<file path="src/rtl/setting_pkg.sv">
// Shared FSM encoding, default geometry and reset/limit tables for the settings bank.
// Declarations only: no latency, no flow control.
package setting_pkg;

  typedef enum logic [1:0] {
    ST_IDLE   = 2'd0,
    ST_EDIT   = 2'd1,
    ST_COMMIT = 2'd2
  } state_t;

  localparam int N_FIELD_DEF = 6;
  localparam int DATA_W_DEF  = 8;

  localparam int PLAYER_COUNT   = 0;
  localparam int QUESTION_COUNT = 1;
  localparam int ANSWER_TIME    = 2;
  localparam int WIN_SCORE      = 3;
  localparam int SUCCESS_SCORE  = 4;
  localparam int FAIL_SCORE     = 5;

  // Field 0 sits in the least significant byte.
  localparam logic [47:0] DEFAULTS_DEF = {8'd1, 8'd1, 8'd3, 8'd10, 8'd5, 8'd2};
  localparam logic [47:0] MINS_DEF     = {8'd0, 8'd0, 8'd1, 8'd1, 8'd1, 8'd2};
  localparam logic [47:0] MAXS_DEF     = {8'd15, 8'd15, 8'd99, 8'd99, 8'd15, 8'd4};

endpackage

</file>
<file path="src/rtl/setting_clamp.sv">
// Saturates a candidate setting into [min, max] and flags when it had to.
// Purely combinational; no flow control.
module setting_clamp
  import setting_pkg::*;
#(
  parameter int DATA_W = DATA_W_DEF
) (
  input  logic [DATA_W-1:0] value,
  input  logic [DATA_W-1:0] min,
  input  logic [DATA_W-1:0] max,
  output logic [DATA_W-1:0] out,
  output logic              clamped_flag
);

  always_comb begin
    out          = value;
    clamped_flag = 1'b0;
    if (value < min) begin
      out          = min;
      clamped_flag = 1'b1;
    end else if (value > max) begin
      out          = max;
      clamped_flag = 1'b1;
    end
  end

endmodule

</file>
<file path="src/rtl/setting_bank.sv">
// Switch/button driven editor for a bank of clamped game settings.
// Write lands on the edge that sees the confirm rise; inputs are levels, no backpressure.
module setting_bank
  import setting_pkg::*;
#(
  parameter int                        N_FIELD  = N_FIELD_DEF,
  parameter int                        DATA_W   = DATA_W_DEF,
  parameter logic [N_FIELD*DATA_W-1:0] DEFAULTS = DEFAULTS_DEF,
  parameter logic [N_FIELD*DATA_W-1:0] MINS     = MINS_DEF,
  parameter logic [N_FIELD*DATA_W-1:0] MAXS     = MAXS_DEF
) (
  input  logic                        clk,
  input  logic                        rst,
  input  logic [23:0]                 sw,
  input  logic [4:0]                  bt,
  input  logic                        view,
  input  logic                        lock,
  output logic [N_FIELD*DATA_W-1:0]   fields,
  output logic [1:0]                  state,
  output logic [2:0]                  edit_idx,
  output logic                        commit,
  output logic                        clamped
);

  state_t            cur, nxt;
  logic [1:0]        bt_q;
  logic              confirm_rise, cancel_rise;
  logic              any_sel, sel_held, abort, do_write;
  logic [2:0]        first_idx, idx_nxt;
  logic [DATA_W-1:0] min_sel, max_sel, clamp_val;
  logic              clamp_flag;
  logic              unused_in;

  assign unused_in    = ^{sw, bt[4:2]};
  assign confirm_rise = bt[0] & ~bt_q[0];
  assign cancel_rise  = bt[1] & ~bt_q[1];
  assign sel_held     = sw[5'd22 - {2'b00, edit_idx}];
  assign state        = cur;

  // Walk from the highest index down so the lowest selected field wins.
  always_comb begin
    any_sel   = 1'b0;
    first_idx = '0;
    for (int i = N_FIELD - 1; i >= 0; i--) begin
      if (sw[22-i]) begin
        any_sel   = 1'b1;
        first_idx = 3'(i);
      end
    end
  end

  always_comb begin
    min_sel = '0;
    max_sel = '0;
    for (int i = 0; i < N_FIELD; i++) begin
      if (edit_idx == 3'(i)) begin
        min_sel = MINS[i*DATA_W +: DATA_W];
        max_sel = MAXS[i*DATA_W +: DATA_W];
      end
    end
  end

  setting_clamp #(.DATA_W(DATA_W)) u_clamp (
    .value        (sw[DATA_W-1:0]),
    .min          (min_sel),
    .max          (max_sel),
    .out          (clamp_val),
    .clamped_flag (clamp_flag)
  );

  always_comb begin
    nxt      = cur;
    idx_nxt  = edit_idx;
    do_write = 1'b0;
    abort    = ~sel_held | cancel_rise | view | lock;
    case (cur)
      ST_IDLE: begin
        if (!view && !lock && any_sel) begin
          nxt     = ST_EDIT;
          idx_nxt = first_idx;
        end
      end
      ST_EDIT: begin
        // Any abort condition overrides a simultaneous confirm.
        if (abort) begin
          nxt     = ST_IDLE;
          idx_nxt = '0;
        end else if (confirm_rise) begin
          nxt      = ST_COMMIT;
          do_write = 1'b1;
        end
      end
      default: begin
        nxt     = ST_IDLE;
        idx_nxt = '0;
      end
    endcase
  end

  always_ff @(posedge clk or negedge rst) begin
    if (!rst) cur <= ST_IDLE;
    else      cur <= nxt;
  end

  always_ff @(posedge clk or negedge rst) begin
    if (!rst) begin
      edit_idx <= '0;
      bt_q     <= '0;
      commit   <= 1'b0;
      clamped  <= 1'b0;
      fields   <= DEFAULTS;
    end else begin
      edit_idx <= idx_nxt;
      bt_q     <= bt[1:0];
      commit   <= do_write;
      clamped  <= do_write & clamp_flag;
      for (int i = 0; i < N_FIELD; i++) begin
        if (do_write && edit_idx == 3'(i)) fields[i*DATA_W +: DATA_W] <= clamp_val;
      end
    end
  end

endmodule

</file>
<file path="config.mk">
export PLATFORM = ihp-sg13g2
export DESIGN_NAME = setting_bank
export DESIGN_NICKNAME = d
export VERILOG_FILES = /design/src/rtl/setting_pkg.sv /design/src/rtl/setting_clamp.sv /design/src/rtl/setting_bank.sv
export SDC_FILE = /design/constraint.sdc
export NUM_CORES = 1
export LEC_CHECK = 0
export BUFFER_PORTS_ARGS = -buffer_cell sg13g2_buf_2
export CAP_MARGIN = 20
export CORE_ASPECT_RATIO = 1.75
export CORE_MARGIN = 35
export CORE_UTILIZATION = 55
export CTS_CLUSTER_DIAMETER = 150
export CTS_CLUSTER_SIZE = 4
export DETAILED_ROUTE_END_ITERATION = 10
export PLACE_DENSITY = 0.93
export SLEW_MARGIN = 20
export SYNTH_ARGS = -nofsm -noshare
export SYNTH_HDL_FRONTEND = slang
export SYNTH_SLANG_ARGS = --single-unit
</file>
<file path="constraint.sdc">
create_clock -name clk -period 3.1 [get_ports clk]
set_clock_uncertainty 0.1 [all_clocks]
set_input_delay 0.465 -clock clk [delete_from_list [all_inputs] [get_ports clk]]
set_output_delay 0.465 -clock clk [all_outputs]
set_load 0.03 [all_outputs]
</file>
==> results.md <==
- The run finished with clean final reports.
- The number of antenna violations at the first check in global routing came to 0.
- The number of clock sinks is 51.
- Once detail routing completed, the nets flagged for antenna violations numbered 0.
- The cell area power density is 282.7 mW/mm².
- Headroom to the max-slew limit came out at 83.46%.
- The post-CTS repair timing setup buffer count is 0.
- In this run the cell area of the synthesized design comes to 0.004420 mm².
- TritonCTS built the clock tree.
- The number of max-fanout violations in the final report is 0.
- The kind of cell with the highest combined delay along the critical path is compound AO/OA/AOI/OAI gates.
- The share of the clock period used by the worst path is 61.33%.
- The final setup TNS is 0 ps.
- Total power for the finished layout comes to 1.479 mW.
- In the final layout, the multi-input gates occupy about 0.0017 mm².
- The critical path data required time is about 3100 ps.
- Setup slack on the critical path of the routed design comes to approximately 1200 ps.
- The placer congestion estimate is 0.5321.
- The placement row count is 30.
- The via-per-instance ratio is ~6.
- After detailed placement, the design holds a cell count of 328.
- The routed design has slightly below 10000 µm of wire.
- In the final layout, the share of cells above drive strength 1 is 25.15%.
- The total vias in the final route is 2010.
- The final critical path time including I/O delays and setup is 1901 ps.
- The count of inserted antenna diode cells is 0.
- The total of hold buffers inserted after clock tree synthesis is 0.
- The total cell area at the placement stage is just over 0.005 mm².
- Post-CTS repair changed the size of 0 cells.
- The starting utilization of the core area is 57.59%.
- The count of final max-slew check failures is 0.
- The floorplan step set the die height to 188.6 µm.
- The floorplan step defined a core boundary enclosing 0.007675 mm².
- The number of filler cells placed in the layout is about 380.
- For this run, the number of Yosys warnings is 1.
- The final net count is approximately 370.
- The cell count after synthesis came out at 249.
- After routing the design area is 0.005229 mm².
- In this design, the stage delay of the slowest critical-path cell is 380 ps.
- By count the netlist is led by 51 x sg13g2_dfrbpq_1, 21 x sg13g2_nand2_1, 21 x sg13g2_o21ai_1.
- The netlist uses 30 different library cells.
- The post-route DRC violation count is 0.
- The area overhead of the layout relative to synthesis is 18.31%.
- Summed over all cells, the static leakage comes to ~180 nW.
- Cells fill 68.13% of the core in the end.
- The number of global-route vias before repair is 1948.
- The highest clock rate is about 530 MHz.
- The most repeated cell in the gate-level netlist after synthesis is sg13g2_dfrbpq_1.
- Along the worst path, the maximum fanout reaches 8.
- A synthesized cell averages 17.75 µm².
- STA classifies the critical path endpoint as a flop.
- The total overflow reported by the global router is 0.
- The die width is roughly 140 µm.
- For this run, the number of standard cells in the final layout without fillers is between 300 and 400.
- The combined flip-flop and latch cell area is 0.002498 mm².
- The maximum number of pins on one net before global-route repair is 9.
- The classification of the worst-slack hold path is flop to flop.
- The number of failing hold endpoints at the final stage is 0.
- The sort of element at the start of the critical path is a flop.
- The total die area is 0.02598 mm².
- The sum of net half-perimeters after detailed placement is between 8000 and 9000 µm.
- The worst slack at placement is approximately 1200 ps.
- The combined buffer and inverter count along the critical path is 1.
- The detailed-routing iteration count for the pre-antenna-repair pass is 4.
- The worst hold slack after final layout is 173.8 ps.
- Clock latency on the worst-skew pair, taken at its later pin, is 230 ps.
- For this run, the total global-route usage over all layers was measured as 5.179%.
- The setup violation total in the final timing report is 0.
- The arrival time of data at the critical path endpoint is roughly 1900 ps.
- The number of CTS-inserted buffers is 9.
- Setup repair after global routing left no endpoint under its margin.
- The share of the synthesized area in the top cell type is a little under three fifths.
- In this run the count of I/O pins placed on the die edge is 88.
- For this floorplan the total number of well-tap instances is 0.
- The post-detailed-route wirelength per cell is about 29 µm.
- The tool flagged a number of max-cap violations equal to 0.
- The first global-routing pass estimated about 15000 µm of wire.
- After clock tree synthesis, the clock-pin slew on the worst setup and hold paths is 40 ps.
- Summed over all instances, the cell type with the most area after synthesis is sg13g2_dfrbpq_1.
- Among all stages on the critical path, the largest delay is contributed by sg13g2_a221oi_1.
- The cell at the root of the clock tree is sg13g2_buf_4.
- In this run, the number of DRC markers left after iteration 0 of detailed routing was 130.
- The transition at the pin with the smallest max-transition slack is 414.7 ps.
- The clock passes through at most 2 buffers.
- Of the synthesized area, sequential elements account for around 57%.
- Walking the worst path, the cells encountered are buf_1, or2_1, o21ai_1, a221oi_1, o21ai_1, a221oi_1, mux2_1.
- Counting flops and latches in the post-synthesis netlist gives between 50 and 60.
- The maximum resistive drop on vdd is 2420 µV.
- In this run the register-to-register setup slack is 1200 ps.
- The H-tree depth is 3.
- The kind of critical path is flop to flop.
- The flip-flop cell with the highest count after synthesis is sg13g2_dfrbpq_1.
- Input and output buffers added on the ports amount to 70.
- Yosys attributes the largest share of cell area to sg13g2_dfrbpq_1 57%, sg13g2_o21ai_1 4.3%, sg13g2_mux2_1 4.1%.
==> flip-flops by register name (all words and copies together) (netlist names) <==
signal    cells
bt_q          2
edit_idx      3
state         2
fields       42
clamped       1
commit        1
==> cell usage in the layout (no fill, tap or decap), drive strengths merged, types with 5 or more instances in the layout <==
cell / instances
or2: 12
tielo: 6
dfrbpq: 51
nand2: 22
inv: 25
mux2: 10
nor3: 9
a21oi: 18
o21ai: 21
nor2b: 16
buf: 95
nand3b: 5
nand2b: 9
nor2: 15
==> final timing paths <==
check                                             start                     end  cells past startpoint
min in group asynchronous                           rst  fields[24]$_DFFE_PN1P_                      1
worst min register to register    fields[5]$_DFFE_PN0P_   fields[5]$_DFFE_PN0P_                      1
worst max-delay path            edit_idx[0]$_DFFE_PN0P_  fields[32]$_DFFE_PN1P_                      7
max in group asynchronous                           rst       clamped$_DFF_PN0_                      3
worst max register to register  edit_idx[0]$_DFFE_PN0P_  fields[32]$_DFFE_PN1P_                      7
worst min-delay path              fields[5]$_DFFE_PN0P_   fields[5]$_DFFE_PN0P_                      1
==> metal layers <==
metal	up-vias	wire (µm)	GRT usage (%)
Metal5	-	0	0
Metal4	0	346	0.06815
Metal3	60	3842	6.933
Metal2	893	5750	14.59
Metal1	1057	-	-
==> report_power, final <==
group | total (mW) | switching [mW] | internal (mW)
sequential | 0.955 | 0.0211 | 0.933
clock | 0.247 | 0.135 | 0.112
combinational | 0.277 | 0.175 | 0.102
==> cell families after synthesis <==
group	Yosys count	share of synthesized area, %
and+or+nand+nor	108	23.28
DFF	51	56.53
AOI/OAI and AO/OA	47	10.38
buffers and inverters	32	5.542
muxes	10	4.105
other	1	0.1642
==> cell type report <==
cell class                 instances  area share (%)
sequential                        51           47.78
multi-input combinational        165           31.92
timing repair buffer              86           14.37
clock buffer                       9           2.498
inverter                          20           2.082
tie                                6          0.8328
clock inverter                     5          0.5205
(Power assumes the default switching activity.)
